`src/rtl/shader_pkg.sv`:
```
// Shared definitions for the programmable pixel shader: opcodes, instruction
// field positions and the sequencer state encoding.
package shader_pkg;

    localparam logic [3:0] OP_NOP  = 4'h0;
    localparam logic [3:0] OP_LDI  = 4'h1;
    localparam logic [3:0] OP_MOV  = 4'h2;
    localparam logic [3:0] OP_ADDI = 4'h3;
    localparam logic [3:0] OP_SUBI = 4'h4;
    localparam logic [3:0] OP_ADD  = 4'h5;
    localparam logic [3:0] OP_SHR  = 4'h6;
    localparam logic [3:0] OP_MULI = 4'h7;
    localparam logic [3:0] OP_END  = 4'hF;

    // rs shares the low bits of the immediate field
    localparam int OP_MSB  = 15;
    localparam int OP_LSB  = 12;
    localparam int RD_MSB  = 10;
    localparam int RD_LSB  = 8;
    localparam int RS_MSB  = 2;
    localparam int RS_LSB  = 0;
    localparam int IMM_MSB = 7;
    localparam int IMM_LSB = 0;

    typedef enum logic {
        IDLE,
        RUN
    } state_t;

    // Only LDI..MULI produce a register result; END and 8..E leave registers alone
    function automatic logic writesRd(input logic [3:0] op);
        return (op >= OP_LDI) && (op <= OP_MULI);
    endfunction

endpackage

```
`src/rtl/shader_alu.sv`:
```
// Combinational shader datapath. Every result is formed at PIX_W+8 bits so
// that sums and scaled products can be clamped to full scale instead of wrapping.
module shader_alu
    import shader_pkg::*;
#(
    parameter int PIX_W = 8
) (
    input  logic [3:0]       op_i,
    input  logic [PIX_W-1:0] a_i,
    input  logic [PIX_W-1:0] b_i,
    input  logic [7:0]       imm_i,
    output logic [PIX_W-1:0] result_o
);

    localparam int WIDE_W = PIX_W + 8;

    logic [WIDE_W-1:0] aWide;
    logic [WIDE_W-1:0] bWide;
    logic [WIDE_W-1:0] immWide;
    logic [WIDE_W-1:0] wideResult;
    logic [WIDE_W-1:0] maxVal;

    assign aWide   = {8'b0, a_i};
    assign bWide   = {8'b0, b_i};
    assign immWide = {{PIX_W{1'b0}}, imm_i};
    assign maxVal  = {8'b0, {PIX_W{1'b1}}};

    // Wide result per opcode; MULI treats imm=128 as unity gain, unknown ops pass rd through
    always_comb begin
        wideResult = aWide;
        case (op_i)
            OP_LDI:  wideResult = immWide;
            OP_MOV:  wideResult = bWide;
            OP_ADDI: wideResult = aWide + immWide;
            OP_SUBI: wideResult = (aWide >= immWide) ? (aWide - immWide) : '0;
            OP_ADD:  wideResult = aWide + bWide;
            OP_SHR:  wideResult = aWide >> imm_i[3:0];
            OP_MULI: wideResult = (aWide * immWide) >> 7;
            default: wideResult = aWide;
        endcase
    end

    // Clamp to the largest representable pixel value
    always_comb begin
        result_o = wideResult[PIX_W-1:0];
        if (wideResult > maxVal) begin
            result_o = {PIX_W{1'b1}};
        end
    end

endmodule

```
`src/rtl/shader_pipe_core.sv`:
```
// Programmable per-pixel shader core: captures a pixel into R0 on start, runs
// the stored program one instruction per cycle and pulses done with the result.
module shader_pipe_core
    import shader_pkg::*;
#(
    parameter int PIX_W      = 8,
    parameter int NREG       = 8,
    parameter int PROG_DEPTH = 16
) (
    input  logic                          clk,
    input  logic                          rst,
    input  logic                          start,
    input  logic [PIX_W-1:0]              pixel_in,
    input  logic                          prog_we,
    input  logic [$clog2(PROG_DEPTH)-1:0] prog_addr,
    input  logic [15:0]                   prog_data,
    output logic [PIX_W-1:0]              pixel_out,
    output logic                          done,
    output logic                          busy
);

    localparam int AW  = $clog2(PROG_DEPTH);
    localparam int RIW = $clog2(NREG);

    logic [15:0]      progMem [PROG_DEPTH];
    state_t           state_q;
    logic [AW-1:0]    pc_q;
    logic [PIX_W-1:0] regs_q [NREG];
    logic [PIX_W-1:0] pixelOut_q;
    logic             done_q;
    logic             busy_q;

    logic [3:0]       op;
    logic [2:0]       rdIdx;
    logic [2:0]       rsIdx;
    logic [7:0]       imm;
    logic [PIX_W-1:0] rdVal;
    logic [PIX_W-1:0] rsVal;
    logic [PIX_W-1:0] aluResult;
    logic             rdWrite;
    logic [PIX_W-1:0] r1_d;
    logic             lastAddr;

    assign op    = progMem[pc_q][OP_MSB:OP_LSB];
    assign rdIdx = progMem[pc_q][RD_MSB:RD_LSB];
    assign rsIdx = progMem[pc_q][RS_MSB:RS_LSB];
    assign imm   = progMem[pc_q][IMM_MSB:IMM_LSB];

    assign lastAddr = (pc_q == AW'(PROG_DEPTH - 1));

    // Register reads; indices beyond the implemented file read as zero
    always_comb begin
        rdVal = '0;
        rsVal = '0;
        if (int'(rdIdx) < NREG) begin
            rdVal = regs_q[rdIdx[RIW-1:0]];
        end
        if (int'(rsIdx) < NREG) begin
            rsVal = regs_q[rsIdx[RIW-1:0]];
        end
    end

    // Write qualification and the R1 value seen after this instruction, used by the implicit end
    always_comb begin
        rdWrite = writesRd(op) && (int'(rdIdx) < NREG);
        r1_d    = regs_q[1];
        if (rdWrite && (rdIdx == 3'd1)) begin
            r1_d = aluResult;
        end
    end

    shader_alu #(
        .PIX_W (PIX_W)
    ) u_alu (
        .op_i     (op),
        .a_i      (rdVal),
        .b_i      (rsVal),
        .imm_i    (imm),
        .result_o (aluResult)
    );

    // Instruction store: writes only land while idle so a running program is never altered
    always_ff @(posedge clk) begin
        if (prog_we && (state_q == IDLE)) begin
            progMem[prog_addr] <= prog_data;
        end
    end

    // Sequencer, register file and registered outputs
    always_ff @(posedge clk) begin
        if (rst) begin
            state_q    <= IDLE;
            pc_q       <= '0;
            pixelOut_q <= '0;
            done_q     <= 1'b0;
            busy_q     <= 1'b0;
            for (int i = 0; i < NREG; i++) begin
                regs_q[i] <= '0;
            end
        end else begin
            done_q <= 1'b0;
            case (state_q)
                IDLE: begin
                    if (start) begin
                        regs_q[0] <= pixel_in;
                        pc_q      <= '0;
                        busy_q    <= 1'b1;
                        state_q   <= RUN;
                    end
                end
                RUN: begin
                    if (op == OP_END) begin
                        pixelOut_q <= rdVal;
                        done_q     <= 1'b1;
                        busy_q     <= 1'b0;
                        pc_q       <= '0;
                        state_q    <= IDLE;
                    end else begin
                        if (rdWrite) begin
                            regs_q[rdIdx[RIW-1:0]] <= aluResult;
                        end
                        pc_q <= pc_q + AW'(1);
                        if (lastAddr) begin
                            pixelOut_q <= r1_d;
                            done_q     <= 1'b1;
                            busy_q     <= 1'b0;
                            pc_q       <= '0;
                            state_q    <= IDLE;
                        end
                    end
                end
                default: state_q <= IDLE;
            endcase
        end
    end

    assign pixel_out = pixelOut_q;
    assign done      = done_q;
    assign busy      = busy_q;

endmodule

```
`config.mk`:
```
export PLATFORM = asap7
export DESIGN_NAME = shader_pipe_core
export DESIGN_NICKNAME = d
export VERILOG_FILES = /design/src/rtl/shader_pkg.sv /design/src/rtl/shader_alu.sv /design/src/rtl/shader_pipe_core.sv
export SDC_FILE = /design/constraint.sdc
export NUM_CORES = 1
export LEC_CHECK = 0
export BUFFER_PORTS_ARGS = -buffer_cell BUFx2_ASAP7_75t_R
export CORE_MARGIN = 0.75
export CORE_UTILIZATION = 59
export CORNER = BC
export CTS_CLUSTER_DIAMETER = 40
export CTS_CLUSTER_SIZE = 20
export DETAILED_ROUTE_END_ITERATION = 10
export MAX_ROUTING_LAYER = M5
export PLACE_DENSITY_LB_ADDON = 0.12
export SETUP_SLACK_MARGIN = 10.0
export SLEW_MARGIN = 0
export SYNTH_ARGS = -nofsm -noshare
export SYNTH_HDL_FRONTEND = slang
export SYNTH_HIERARCHICAL = 1
export SYNTH_MINIMUM_KEEP_SIZE = 0
export SYNTH_SLANG_ARGS = --single-unit
```
`constraint.sdc`:
```
# times in ps, capacitances in fF
create_clock -name clk -period 1286 [get_ports clk]
set_input_delay 257.2 -clock clk [delete_from_list [all_inputs] [get_ports clk]]
set_output_delay 257.2 -clock clk [all_outputs]
set_load 10 [all_outputs]
```
==> flow_metrics.py, run 1 <==
metrics = {
    "floorplanning": {
        "start_util_pct": 59.49,
        "die_y_um": 23.27,
        "design.core.area_um2": 470.1,
        "core.rowCount": 80,
        "design.die.area_um2": 541.5,
        "dieWidth_um": 23.27,
        "ios": 42,
    },
    "logic_synthesis": {
        "synthSimpleGateAreaFrac_pct": 20.96,
        "synth-adder-area-share_pct": 3.577,
        "yosysUniqueCellTypes": 49,
        "netlist_area_um2": 279.6,
        "ys_seq_area_share_pct": 33.68,
        "synth_comb_area_leader": "compound AO/OA/AOI/OAI gates",
        "synth_area_per_cell_um2": 0.1233,
        "yosys.area.top_type_share_pct": 33.68,
        "synthCells": 2268,
        "yosysTopAreaCell": "DFFHQNx1",
        "synth_xor_area_share_pct": 2.883,
        "synth-compound-area-share_pct": 29.80,
        "async_flop_share_pct": 0,
        "dominantRegCellSynth": "DFFHQNx1",
        "yosys_warnings": 33,
        "synth_nets": 2340,
        "ys_seq_elements": 323,
        "ys_top_cells_by_area": "DFFHQNx1 34%, OA21x2 8.1%, NAND2x1 7.7%",
    },
    "cts": {
        "clk_pin_slew_ps": 14,
        "cts_tree": "done",
        "cts_buffers": 20,
        "root_buffer": "BUFx8",
        "cts_buffer_depth": 3,
        "clkSinkCount": 323,
        "postCtsResizedCells": 0,
        "post_cts.repair.setup_buffers": 0,
        "htree_num_levels": 1,
        "holdBufCountCts": 0,
        "clk_latency_ps": 72,
    },
    "worst_setup_path": {
        "r2r_cells": 27,
        "cp_data_required_time_ps": 1354,
        "path_max_fanout": 125,
        "start_kind": "register",
        "worst-setup-path-type": "reg -> reg",
        "cp-end-kind": "register",
        "cp_slowest_cell": "DFFHQNx3",
        "max_stage_delay_ps": 82,
        "critPathArrivalTime_ps": 1054,
    },
    "detailed_routing": {
        "routed_via_density": 8.422,
        "drc": 0,
        "drtPass1Iterations": 4,
        "ant_nets": 0,
        "wire_per_inst_um": 2.535,
        "via_count": 19510,
        "drtIter0Drc": 525,
        "wl_mm": 5.873,
    },
    "placement": {
        "dpl.hpwl_mm": 3.752,
        "portBuffers": 40,
        "gp_congestion": 0.6610,
        "post-place-ws_ps": 326.1,
    },
    "sta": {
        "hold_viol_final": 0,
        "fin_crit_sh_pct": 76.65,
        "relSlewSlack_pct": 23.63,
        "finalWorstSetupSlack_ps": 300.3,
        "min_period_ps": 985.7,
        "rsz0062_at_grt": "false",
        "worstMarginPinSlew_ps": 244.4,
        "fin_tns_setup_ps": 0,
        "finalMaxSlewViolations": 0,
        "skew_ps": 8.801,
        "setup_viol": 0,
        "fmax_ghz": 1.015,
    },
    "power": {
        "ir_worst_vdd_uv": 3033,
        "p_sw_share_pct": 33.16,
        "clockPowerShare_pct": 19.6,
        "power_frac_comb_pct": 38.6,
        "pwr-share-seq_pct": 41.7,
        "p_switching_uw": 470.5,
        "powerDensity_nw_per_um2": 5060,
        "power.leakage_uw": 0.1840,
        "internal_power_uw": 948.0,
    },
    "finish": {
        "area_delta_synth_final_pct": 0.2657,
        "layout_commonest_cell": "DFFHQNx1",
        "drive_above_1_share_pct": 31.06,
        "fin_nets": 2224,
        "antenna_cells": 0,
        "layout_common_cells": "321 x DFFHQNx1, 246 x NAND2x1, 237 x INVx1, 221 x OA21x2, 189 x AO21x1",
    },
    "global_route": {
        "grt_pass1_vias": 16960,
        "grt_overflow": 0,
        "grt_max_degree": 126,
        "grt_pass1_wl_mm": 9.040,
        "track_usage_pct": 16.77,
    },
    "outcome": {
        "status": "complete, no violations",
    },
    "run": {
        "max_cap_violations": 0,
    },
    "min_path": {
        "min_path_cells": 2,
        "hold_path_class": "reg -> reg",
    },
}
## power by group through the flow
stage | clock (uW) | sequential (uW) | combinational (uW)
after CTS | 280 | 593 | 544
after detailed placement | 0 | 604 | 542
after global placement | 0 | 603 | 537
after floorplan | 0 | 597 | 512
after global routing | 290 | 597 | 570
final | 279 | 592 | 548
## synth_stat cells, drive strengths merged (39+ instances only)
master	count
AND2	88
NAND2	250
OAI21	39
DFFHQN	323
BUF	185
INV	242
AO21	192
FA	40
OR3	80
OA211	145
AND3	48
NOR2	128
OA21	221
## path summary, 6_finish.rpt
check,startpoint,end,slack (ps)
max,register,pixel_out[4]$_SDFFE_PP0P_,300
min,progMem[10][3]$_DFFE_PP_,progMem[10][3]$_DFFE_PP_,45
max reg2reg,register,pixel_out[4]$_SDFFE_PP0P_,300
min reg2reg,progMem[10][3]$_DFFE_PP_,progMem[10][3]$_DFFE_PP_,45
## worst max-delay path, delay by kind of cell (launching register included)
family	cells	cell delay (ps)
adders and majority gates	4	157
and+or+nand+nor	7	272
buffers and inverters	4	90
xor gates and xnor gates	2	47
AOI/OAI and AO/OA	10	246
DFF	1	82
## per-stage QoR
step | power [uW] | util [%] | std cells | hold WS (ps) | instance area [um^2]
2_1_floorplan | 1109 | - | 2268 | 43.62 | 279.6
3_3_place_gp | 1140 | 58.13 | 2290 | 44.47 | 273.2
3_5_place_dp | 1146 | 58.13 | 2290 | 44.51 | 273.2
4_1_cts | 1417 | 59.65 | 2317 | 45.13 | 280.4
5_1_grt | 1457 | 59.65 | 2317 | 46.40 | 280.4
6_report | 1419 | 59.65 | 2317 | 45.15 | 280.4
## area by class of cell
class | count | area (um^2)
Clock buffer | 25 | 6.342
Clock inverter | 2 | 0.7873
Fill cell | 2506 | 189.7
Inverter | 242 | 10.70
Multi-Input combinational cell | 1518 | 160.0
Sequential cell | 323 | 94.25
Tap cell | 160 | 4.666
Timing Repair Buffer | 47 | 3.645
## flip-flops by register name, indices dropped and copies added (netlist names), named ones only
| name | cells |
|---|---|
| busy | 1 |
| done | 1 |
| pc_q | 4 |
| pixel_out | 8 |
| progMem | 240 |
| regs_q | 64 |
| state_q | 1 |
## cells by family after synthesis
logic type	Yosys count
AO/OA/AOI/OAI	755
AND/OR/NAND/NOR	659
buffers and inverters	427
flip-flops	323
adder cells (fa/ha/maj)	54
XOR/XNOR	50
## metal layers
layer  wire length [um]  track usage (%)
M7                    0                -
M6                    0                -
M5                  105            1.642
M4                  525            1.774
M3                 2947            27.01
M2                 2294            32.01
No activity file was read; power rests on OpenSTA's default activity.
==> run 2, diff against run 1 <==
clock period = 910 ps   (was 1286 ps; I/O delays follow)
==> flow_metrics.py, run 2 (synthesized netlist as in run 1, its figures left out) <==
metrics = {
    "outcome": {
        "status": "complete, no violations",
    },
    "placement": {
        "portBuffers": 40,
        "dpl.hpwl_mm": 3.845,
        "gp_congestion": 0.6887,
    },
    "sta": {
        "skew_ps": 11.13,
        "min_period_ps": 869.4,
        "relSlewSlack_pct": 20.93,
        "fin_crit_sh_pct": 95.54,
        "hold_viol_final": 0,
        "fin_tns_setup_ps": 0,
        "rsz0062_at_grt": "false",
        "worstMarginPinSlew_ps": 253.0,
        "finalMaxSlewViolations": 0,
        "setup_viol": 0,
        "fmax_ghz": 1.150,
    },
    "min_path": {
        "worstHoldStart": "progMem[10][7]$_DFFE_PP_",
        "min_path_cells": 2,
        "hold_path_class": "reg -> reg",
        "hold_end": "progMem[10][7]$_DFFE_PP_",
    },
    "power": {
        "internal_power_uw": 1342,
        "powerDensity_nw_per_um2": 7124,
        "power.leakage_uw": 0.1864,
        "p_switching_uw": 667.9,
        "clockPowerShare_pct": 19.8,
        "ir_worst_vdd_uv": 3841,
        "power_frac_comb_pct": 38.7,
        "p_sw_share_pct": 33.23,
        "pwr-share-seq_pct": 41.5,
    },
    "worst_setup_path": {
        "reg2reg_to": "pixel_out[4]$_SDFFE_PP0P_",
        "worst-setup-path-type": "reg -> reg",
        "r2r_cells": 25,
        "critPathArrivalTime_ps": 937,
        "cp_data_required_time_ps": 977,
        "cp-end-kind": "register",
        "start_kind": "register",
        "path_max_fanout": 113,
        "timing.reg2reg.setup_slack_ps": 41,
    },
    "finish": {
        "layout_commonest_cell": "DFFHQNx1",
        "area_delta_synth_final_pct": 0.9019,
        "multi_input_area_um2": 160.0,
        "seqCellArea_um2": 94.25,
        "fillers": 2580,
        "largest_reg_flops": 240,
        "drive_above_1_share_pct": 31.60,
        "antenna_cells": 0,
        "regMostFlops": "progMem",
        "fin_nets": 2241,
        "fin_util_pct": 60.02,
        "layout_common_cells": "321 x DFFHQNx1, 246 x NAND2x1, 237 x INVx1, 221 x OA21x2, 189 x AO21x1",
    },
    "cts": {
        "holdBufCountCts": 0,
        "postCtsResizedCells": 0,
        "clkSinkCount": 323,
        "clk_pin_slew_ps": 13,
        "htree_num_levels": 1,
        "cts_tree": "done",
        "root_buffer": "BUFx8",
        "post_cts.repair.setup_buffers": 0,
        "cts_buffer_depth": 3,
        "clk_latency_ps": 75,
        "cts_buffers": 20,
    },
    "detailed_routing": {
        "wl_mm": 5.879,
        "wire_per_inst_um": 2.519,
        "routed_via_density": 8.336,
        "via_count": 19460,
        "ant_nets": 0,
        "drc": 0,
        "drtPass1Iterations": 4,
        "drtIter0Drc": 547,
    },
    "global_route": {
        "track_usage_pct": 16.75,
        "grt_overflow": 0,
        "grt_max_degree": 114,
        "grt_pass1_wl_mm": 9.003,
        "grt_pass1_vias": 17140,
    },
    "floorplanning": {
        "start_util_pct": 59.49,
        "die_y_um": 23.27,
        "design.die.area_um2": 541.5,
        "ios": 42,
        "design.core.area_um2": 470.1,
        "dieWidth_um": 23.27,
        "core.rowCount": 80,
    },
    "run": {
        "max_cap_violations": 0,
    },
}
==> run 2: changes by cell type in the layout (fill, tap and decap cells not counted), sizes merged <==
| cell | delta |
|---|---|
| BUF | +17 |
==> run 2: area by class of cell <==
type / instances / area share (%)
inverter: 242 / 3.793
multi-input combinational: 1518 / 56.70
clock buffer: 25 / 2.248
tap: 160 / 1.654
clock inverter: 2 / 0.3411
timing repair buffer: 64 / 1.860
sequential: 323 / 33.40
==> run 2: worst max path at each step <==
stage | start | end | slack, ps
final | register | pixel_out[4]$_SDFFE_PP0P_ | 41
after global routing | register | pixel_out[4]$_SDFFE_PP0P_ | 22
after CTS | register | pixel_out[4]$_SDFFE_PP0P_ | 57
after floorplan | register | regs_q[1][5]$_SDFFCE_PN0P_ | 140
after global placement | register | pixel_out[4]$_SDFFE_PP0P_ | 63
after detailed placement | register | pixel_out[4]$_SDFFE_PP0P_ | 58
==> run 2: power by group through the flow <==
stage                     Clock (uW)  Combinational, uW  Sequential (uW)
after floorplan                    0                724              843
after global placement             0                762              851
after detailed placement           0                769              851
after CTS                        401                772              835
after global routing             416                809              841
final                            398                777              834
==> run 2: worst max-delay path: stages, from the launching register on <==
cell	delay, ps
DFFHQNx3	72
BUFx6f	36
OA211x2	60
OR3x1	25
AND3x1	14
AO21x1	46
AND2x2	35
XNOR2x2	22
XNOR2x2	26
FAx1	30
INVx1	15
FAx1	32
INVx1	15
FAx1	76
OR2x2	31
MAJx2	19
OA21x2	16
OA21x2	17
OA222x2	30
OAI21x1	9
AO22x2	28
OR5x2	48
INVx1	17
AND3x1	21
AOI211x1	9
AO221x1	26
==> run 2: per-stage QoR <==
stage                     instance area (um^2)  instances  power, uW  hold WS [ps]  setup slack, ps
after global placement                   274.8       2307       1613         44.44            62.98
after detailed placement                 274.8       2307       1621         44.43            58.36
after global routing                     282.2       2334       2066         46.06            21.87
after floorplan                          279.6       2268       1567         43.62            139.6
final                                    282.2       2334       2010         45.07            40.63
after CTS                                282.2       2334       2009         45.07            57.06
==> run 2: layer usage <==
layer	vias to the layer above	routed length, um	GRT usage [%]
M7	-	0	-
M6	0	0	-
M5	0	104	1.560
M4	89	495	2.141
M3	1061	2970	27.21
M2	10870	2309	31.38
M1	7433	-	-
